==> config.mk <==
export PLATFORM = ihp-sg13g2
export DESIGN_NAME = lsu_mem_controller
export DESIGN_NICKNAME = d
export VERILOG_FILES = /design/src/rtl/lsu_mem_controller.sv
export SDC_FILE = /design/constraint.sdc
export NUM_CORES = 1
export LEC_CHECK = 0
export ABC_AREA = 1
export CORE_UTILIZATION = 35
export DETAILED_ROUTE_END_ITERATION = 8
export DONT_BUFFER_PORTS = 1
export PLACE_DENSITY = 0.55
export RECOVER_POWER = 100
export SLEW_MARGIN = 30
export SYNTH_ARGS = -nofsm -noshare
export SYNTH_HDL_FRONTEND = slang
export SYNTH_SLANG_ARGS = --single-unit
export TNS_END_PERCENT = 5
==> constraint.sdc <==
create_clock -name clk -period 1.6 [get_ports clk]
set_input_delay 0.32 -clock clk [delete_from_list [all_inputs] [get_ports clk]]
set_output_delay 0.32 -clock clk [all_outputs]
set_load 0.05 [all_outputs]
==> src/rtl/lsu_mem_controller.sv <==
// Responder side of the LSU memory handshake: round-robin arbitration of per-consumer
// read/write requests onto one external memory port, with registered relay of data and acks.
module lsu_mem_controller #(
  parameter int NUM_CONSUMERS = 4,
  parameter int ADDR_BITS     = 8,
  parameter int DATA_BITS     = 8
) (
  input  logic                               clk,
  input  logic                               reset_n,
  input  logic [NUM_CONSUMERS-1:0]           consumer_read_valid,
  input  logic [NUM_CONSUMERS*ADDR_BITS-1:0] consumer_read_address,
  output logic [NUM_CONSUMERS-1:0]           consumer_read_ready,
  output logic [NUM_CONSUMERS*DATA_BITS-1:0] consumer_read_data,
  input  logic [NUM_CONSUMERS-1:0]           consumer_write_valid,
  input  logic [NUM_CONSUMERS*ADDR_BITS-1:0] consumer_write_address,
  input  logic [NUM_CONSUMERS*DATA_BITS-1:0] consumer_write_data,
  output logic [NUM_CONSUMERS-1:0]           consumer_write_ready,
  output logic                               mem_read_valid,
  output logic [ADDR_BITS-1:0]               mem_read_address,
  input  logic                               mem_read_ready,
  input  logic [DATA_BITS-1:0]               mem_read_data,
  output logic                               mem_write_valid,
  output logic [ADDR_BITS-1:0]               mem_write_address,
  output logic [DATA_BITS-1:0]               mem_write_data,
  input  logic                               mem_write_ready
);

  localparam int IDX_W = (NUM_CONSUMERS > 1) ? $clog2(NUM_CONSUMERS) : 1;

  typedef enum logic [1:0] {
    IDLE,
    READ_WAIT,
    WRITE_WAIT,
    RELAY
  } state_e;

  state_e                           state_q, state_d;
  logic [IDX_W-1:0]                 rrPtr_q, rrPtr_d;
  logic [IDX_W-1:0]                 grant_q, grant_d;
  logic                             memReadValid_q, memReadValid_d;
  logic [ADDR_BITS-1:0]             memReadAddr_q, memReadAddr_d;
  logic                             memWriteValid_q, memWriteValid_d;
  logic [ADDR_BITS-1:0]             memWriteAddr_q, memWriteAddr_d;
  logic [DATA_BITS-1:0]             memWriteData_q, memWriteData_d;
  logic [NUM_CONSUMERS-1:0]         readReady_q, readReady_d;
  logic [NUM_CONSUMERS-1:0]         writeReady_q, writeReady_d;
  logic [NUM_CONSUMERS*DATA_BITS-1:0] readData_q, readData_d;

  logic pickFound;
  logic pickRead;
  int   pickIdx;
  int   scanIdx;
  int   grantSel;

  always_ff @(posedge clk or negedge reset_n) begin
    if (!reset_n) begin
      state_q         <= IDLE;
      rrPtr_q         <= '0;
      grant_q         <= '0;
      memReadValid_q  <= 1'b0;
      memReadAddr_q   <= '0;
      memWriteValid_q <= 1'b0;
      memWriteAddr_q  <= '0;
      memWriteData_q  <= '0;
      readReady_q     <= '0;
      writeReady_q    <= '0;
      readData_q      <= '0;
    end else begin
      state_q         <= state_d;
      rrPtr_q         <= rrPtr_d;
      grant_q         <= grant_d;
      memReadValid_q  <= memReadValid_d;
      memReadAddr_q   <= memReadAddr_d;
      memWriteValid_q <= memWriteValid_d;
      memWriteAddr_q  <= memWriteAddr_d;
      memWriteData_q  <= memWriteData_d;
      readReady_q     <= readReady_d;
      writeReady_q    <= writeReady_d;
      readData_q      <= readData_d;
    end
  end

  always_comb begin
    state_d         = state_q;
    rrPtr_d         = rrPtr_q;
    grant_d         = grant_q;
    memReadValid_d  = memReadValid_q;
    memReadAddr_d   = memReadAddr_q;
    memWriteValid_d = memWriteValid_q;
    memWriteAddr_d  = memWriteAddr_q;
    memWriteData_d  = memWriteData_q;
    readReady_d     = readReady_q;
    writeReady_d    = writeReady_q;
    readData_d      = readData_q;
    pickFound       = 1'b0;
    pickRead        = 1'b0;
    pickIdx         = 0;
    scanIdx         = 0;
    grantSel        = int'(grant_q);

    // Round-robin scan starting at rrPtr; a consumer with both requests is served read first.
    for (int i = 0; i < NUM_CONSUMERS; i++) begin
      scanIdx = int'(rrPtr_q) + i;
      if (scanIdx >= NUM_CONSUMERS) begin
        scanIdx = scanIdx - NUM_CONSUMERS;
      end
      if (!pickFound && (consumer_read_valid[scanIdx] || consumer_write_valid[scanIdx])) begin
        pickFound = 1'b1;
        pickIdx   = scanIdx;
        pickRead  = consumer_read_valid[scanIdx];
      end
    end

    case (state_q)
      IDLE: begin
        if (pickFound) begin
          grant_d = IDX_W'(pickIdx);
          if (pickRead) begin
            memReadValid_d = 1'b1;
            memReadAddr_d  = consumer_read_address[pickIdx*ADDR_BITS +: ADDR_BITS];
            state_d        = READ_WAIT;
          end else begin
            memWriteValid_d = 1'b1;
            memWriteAddr_d  = consumer_write_address[pickIdx*ADDR_BITS +: ADDR_BITS];
            memWriteData_d  = consumer_write_data[pickIdx*DATA_BITS +: DATA_BITS];
            state_d         = WRITE_WAIT;
          end
        end
      end

      READ_WAIT: begin
        if (mem_read_ready) begin
          memReadValid_d                                  = 1'b0;
          readData_d[grantSel*DATA_BITS +: DATA_BITS]     = mem_read_data;
          readReady_d                                     = '0;
          readReady_d[grantSel]                           = 1'b1;
          state_d                                         = RELAY;
        end
      end

      WRITE_WAIT: begin
        if (mem_write_ready) begin
          memWriteValid_d         = 1'b0;
          writeReady_d            = '0;
          writeReady_d[grantSel]  = 1'b1;
          state_d                 = RELAY;
        end
      end

      RELAY: begin
        // Ready is held until the granted consumer withdraws the request it was served for.
        if ((|readReady_q) ? !consumer_read_valid[grantSel] : !consumer_write_valid[grantSel]) begin
          readReady_d  = '0;
          writeReady_d = '0;
          rrPtr_d      = (grant_q == IDX_W'(NUM_CONSUMERS - 1)) ? '0 : grant_q + 1'b1;
          state_d      = IDLE;
        end
      end

      default: begin
        state_d = IDLE;
      end
    endcase
  end

  assign consumer_read_ready  = readReady_q;
  assign consumer_read_data   = readData_q;
  assign consumer_write_ready = writeReady_q;
  assign mem_read_valid       = memReadValid_q;
  assign mem_read_address     = memReadAddr_q;
  assign mem_write_valid      = memWriteValid_q;
  assign mem_write_address    = memWriteAddr_q;
  assign mem_write_data       = memWriteData_q;

endmodule

# == After elaboration in Yosys (flattened, before gate mapping) ==
# Cells that the tools add are included.
# op_classes
magnitude_cmp,10
bitwise,1
n_eq_ne,10
n_shift,5
addsub,9
muxes,68
n_reduce_logical,29
# op_table
cell,count
32-bit by 4-bit < comparator with 1-bit output (second input constant),4
32-bit two-way mux,4
29-bit two-way mux,4
32-bit by 32-bit variable part select with 8-bit output,3
1-bit two-way mux,34
5-bit negation with 33-bit output,1
8-bit by 33-bit variable shift with 32-bit output (first input constant),1
8-bit by 33-bit variable part select with 32-bit output,1
32-bit bitwise mux,1
1-bit binary-select mux with 2-bit select,10
4-bit case mux with 2 select lines,2
2-bit two-way mux,6
4-bit two-way mux,3
2-bit != test (second input constant),6
3-bit AND reduction,4
4-bit AND reduction,3
3-bit by 3-bit subtractor with 4-bit output (second input constant),3
3-bit >= comparator (second input constant),3
2-bit case mux with 4 select lines,1
2-bit nonzero test,4
2-bit by 2-bit adder with 3-bit output (second input constant),2
2-bit equality test (second input constant),3
2-bit AND reduction,3
1-bit logical NOT,5
14 further kinds,21
# word_totals
out_inout_bits,66
elab_cells,143
regBits,72

# == Longest topological paths before layout ==
# depth
word_depth,19
depth_mapped,18

# == Worst setup path before layout ==
# No wires, ideal clock.
# synth_path
path_type,register to register
from,reg rrPtr_q[1]
to,reg memWriteAddr_q[0] (netlist: mem_write_address[0])
arrival_time_ns,1.388
path_stages_with_launch,14
t_required_ns,1.480
synth_period_minus_slack_ns,1.508
setup_time_ns,0.120
slack_ns,0.092
cell_sequence,dfrbpq_1 buf_8 xnor2_1 nand2_2 nand2_1 nand3_1 nor3_2 nand3_1 nand3_1 buf_4 buf_2 nand3_1 nand3_1 nand2_1
# synth_between
elab_chain_cells,18
word_cells_on_any_way,64
cone_classes,add/sub: 7; order compare: 4; shift: 1; mux: 40; bitwise: 1; reduce/logical: 11
# synth_lines
element,line,text
start: declaration,38,"logic [IDX_W-1:0] rrPtr_q, rrPtr_d;"
start signal: assignment,70,rrPtr_q <= rrPtr_d;
"parallel branches: the longest is 18 deep, another holds 3-bit by 3-bit subtractor with 4-bit output",n/a,
end signal: assignment,75,memWriteAddr_q <= memWriteAddr_d;
end: declaration,43,"logic [ADDR_BITS-1:0] memWriteAddr_q, memWriteAddr_d;"
# Several ways; the timed one is not identified. The select of a mux whose other input is x is not followed.
# A chain may end at the register's enable or synchronous reset.

# == Final worst setup path ==
# layout_path
from,reg rrPtr_q[0]
to,reg memWriteData_q[1] (netlist: mem_write_data[1])
# layout_between
elab_chain_cells,18
word_cells_on_any_way,64
cone_classes,add/sub: 7; order compare: 4; shift: 1; mux: 40; bitwise: 1; reduce/logical: 11
# layout_lines
element,line,text
"parallel branches: the longest is 18 deep, another holds 3-bit by 3-bit subtractor with 4-bit output",n/a,
end signal: assignment,76,memWriteData_q <= memWriteData_d;
end: declaration,44,"logic [DATA_BITS-1:0] memWriteData_q, memWriteData_d;"
# Several ways; the timed one is not identified. The select of a mux whose other input is x is not followed.

==> results.sh <==
export IMPL_cpPeakStageDelay_ps=240
export IMPL_fin_hold_ws_ps=138
export IMPL_cts_buffers=17
export IMPL_fanout_violations=1
export IMPL_synthesis_nets=670
export IMPL_slew_viol_final=0
export IMPL_status="finished, violations left"
export IMPL_maxCapViolCount=0
export IMPL_synth_seq_cells=72
export IMPL_clk_pin_slew_worst_paths_ps=30
export IMPL_path_cells="buf_1 -> xor2_1 -> nand2_2 -> nand2_2 -> nand3_1 -> buf_4 -> nor2_2 -> nand3_1 -> nand2_2 -> nand2_2 -> buf_2 -> buf_8 -> buf_1 -> nand2_1 -> nand3_1 -> nand3_1 -> nand2_1"
export IMPL_r2r_slack_ps=-90
export IMPL_fin_area_sq_um=9270
export IMPL_rows=38
export IMPL_ant_nets=0
export IMPL_hpwlAfterDp_microns=15600
export IMPL_ctsHtreeMaxLevel=4
export IMPL_grtUsageTotal_pct=7.98
export IMPL_cts_tree="done"
export IMPL_rr_endpoint="mem_write_data[1]$_DFFE_PN0P_"
export IMPL_fillCellCount=1292
export IMPL_final_util_pct=44.2
export IMPL_route_detailed_wl_per_inst_microns=29.6
export IMPL_critPathLaunch="rrPtr_q[0]$_DFFE_PN0P_"
export IMPL_avgSynthCellArea_sq_um=13.5
export IMPL_drt_iter0_drc=230
export IMPL_worst_slew_pin_slew_ps=283
export IMPL_worstReg2RegStart="rrPtr_q[0]$_DFFE_PN0P_"
export IMPL_place_ws_ps=-107
export IMPL_vias_per_cell=6.05
export IMPL_gp_congestion=0.646
export IMPL_grt_max_degree=73
export IMPL_ios=182
export IMPL_cts_root_buf="buf_8"
export IMPL_period_share_pct=106
export IMPL_synth_top_area_share_pct=47.0
export IMPL_clock_latency_ps=290
export IMPL_synth_ff_type="dfrbpq_1"
export IMPL_fmax_mhz=592
export IMPL_synth_warnings=1
export IMPL_fp_dieW_microns=181
export IMPL_grt_pass1_vias=4186
export IMPL_yosysMostFrequentCell="nand2_1"
export IMPL_worst_setup_path_type="reg2reg"
export IMPL_max_slew_margin_rel_pct=88.7
export IMPL_violations="max-fanout violations, negative setup slack"
export IMPL_cp_start_kind="register"
export IMPL_area_growth_pct=23.6
export IMPL_setup_ws_ps=-89.9
export IMPL_clock_sinks=72
export IMPL_initial_core_util_pct=35.8
export IMPL_drc=0
export IMPL_grt_pass1_wl_microns=29600
export IMPL_critPathBufInv=5
export IMPL_ys_types=24
export IMPL_dr_pass1_iters=4
export IMPL_synth_common_cells="172 x nand2_1, 133 x nand3_1, 72 x dfrbpq_1, 42 x o21ai_1, 36 x inv_1"
export IMPL_vias=3996
export IMPL_die_y_microns=181
export IMPL_critPathTopFamily="simple AND/OR/NAND/NOR gates"
export IMPL_cts_hold_buf=0
export IMPL_finalHoldViolCount=0
export IMPL_cp_end_kind="register"
export IMPL_num_tap_cells=0
export IMPL_placed_cell_area_sq_um=8230
export IMPL_nNetsFinal=771
export IMPL_n_antenna_cell=0
export IMPL_postSynthCellCount=554
export IMPL_synth_largest_area_cell="dfrbpq_1"
export IMPL_io_buffers=0
export IMPL_layout_drive_gt1_share_pct=12.0
export IMPL_ys_top_cells_by_area="dfrbpq_1 47%, nand2_1 17%, nand3_1 16%, o21ai_1 5.1%, inv_1 2.6%"
export IMPL_skew_ps=7.79
export IMPL_setup_viol=25
export IMPL_max_clock_path_buffers=2
export IMPL_grt_antenna_before_repair=0
export IMPL_crit_path_top_delay_cell="dfrbpq_2"
export IMPL_cp_data_required_time_ps=1770
export IMPL_hold_path_class="in2async"
export IMPL_dieArea_sq_um=32900
export IMPL_critical_path_arrival_ps=1860
export IMPL_syn_area_sq_um=7500
export IMPL_grt_overflow=0
export IMPL_r2r_cells=17
export IMPL_crit_fanout=8
export IMPL_wl_microns=19500
export IMPL_core_area_sq_um=21000
export IMPL_rsz0062_at_grt="yes"
export IMPL_final_period_minus_worst_setup_slack_ps=1690
export IMPL_synth_seq_area_share_pct=47.0
final cells by class:
class                           instances  area [sq um]  area share (%)
Clock buffer                           17           749            8.08
Inverter                               39           232            2.51
Sequential cell                        72          3530            38.1
Timing Repair Buffer                  114          1260            13.6
Clock inverter                          8          43.5           0.470
Multi-Input combinational cell        411          3450            37.3
registers in the layout, summed over array words and instances (netlist names), 4 cells and up:
name,cells
consumer_read_data,32
consumer_write_ready,4
mem_read_address,8
mem_write_data,8
consumer_read_ready,4
mem_write_address,8
timing repair:
item                                    in CTS  in global routing
hold endpoints to repair                     0                  0
pin swaps                                   11                 15
setup buffers                                6                  5
endpoints found under the setup margin      27                 30
resized for setup                            8                 21
worst max-delay path by stage:
stage	slack (ps)	cells after the start	to
2_1_floorplan	90	13	mem_write_address[0]$_DFFE_PN0P_
3_3_place_gp	-70	14	mem_write_data[7]$_DFFE_PN0P_
3_5_place_dp	-110	16	mem_write_address[6]$_DFFE_PN0P_
4_1_cts	-40	16	mem_write_data[1]$_DFFE_PN0P_
5_1_grt	-250	17	mem_write_address[2]$_DFFE_PN0P_
6_report	-90	17	mem_write_data[1]$_DFFE_PN0P_
stage by stage:
| step | std cells | TNS, ps |
|---|---|---|
| CTS | 656 | -459 |
| global placement | 625 | -1290 |
| floorplan | 554 | 0 |
| detailed placement | 625 | -2260 |
| global route | 661 | -6050 |
| finish | 661 | -1690 |
metal layers:
layer	vias to the layer above	GRT usage [%]	routed length [microns]
Metal4	0	0.137	332
Metal1	2092	-	-
Metal5	-	0	0
Metal2	1834	17.6	9070
Metal3	70	14.5	10100
logic make-up (layout without fill, tap and decap cells):
group / after synthesis / count (layout) / share of synthesized area (%)
AND/OR/NAND/NOR: 349 / 349 / 38.0
flip-flops: 72 / 72 / 47.0
buffers and inverters: 71 / 178 / 7.28
AO/OA/AOI/OAI: 60 / 60 / 7.33
XOR/XNOR: 2 / 2 / 0.387
cell usage in the layout (no fill, tap or decap), types with 2 or more instances in the layout:
master    Yosys  layout
buf_2         9      13
buf_8         2      16
a21oi_1      16      15
nor2b_1       3       2
nand2b_1      8       8
dfrbpq_1     72      70
nand2_2       5      10
nor2_1       20      20
buf_4         6      12
nand4_1       4       4
o21ai_1      42      42
nor2_2        2       2
inv_1        36      44
nand2_1     172     167
buf_1        15      72
buf_16        0      18
dfrbpq_2      0       2
nand3_1     133     133
Power is left out: the tool's default activity adds up to more than one toggle a clock period on the data nets, which glitch-free logic cannot reach.
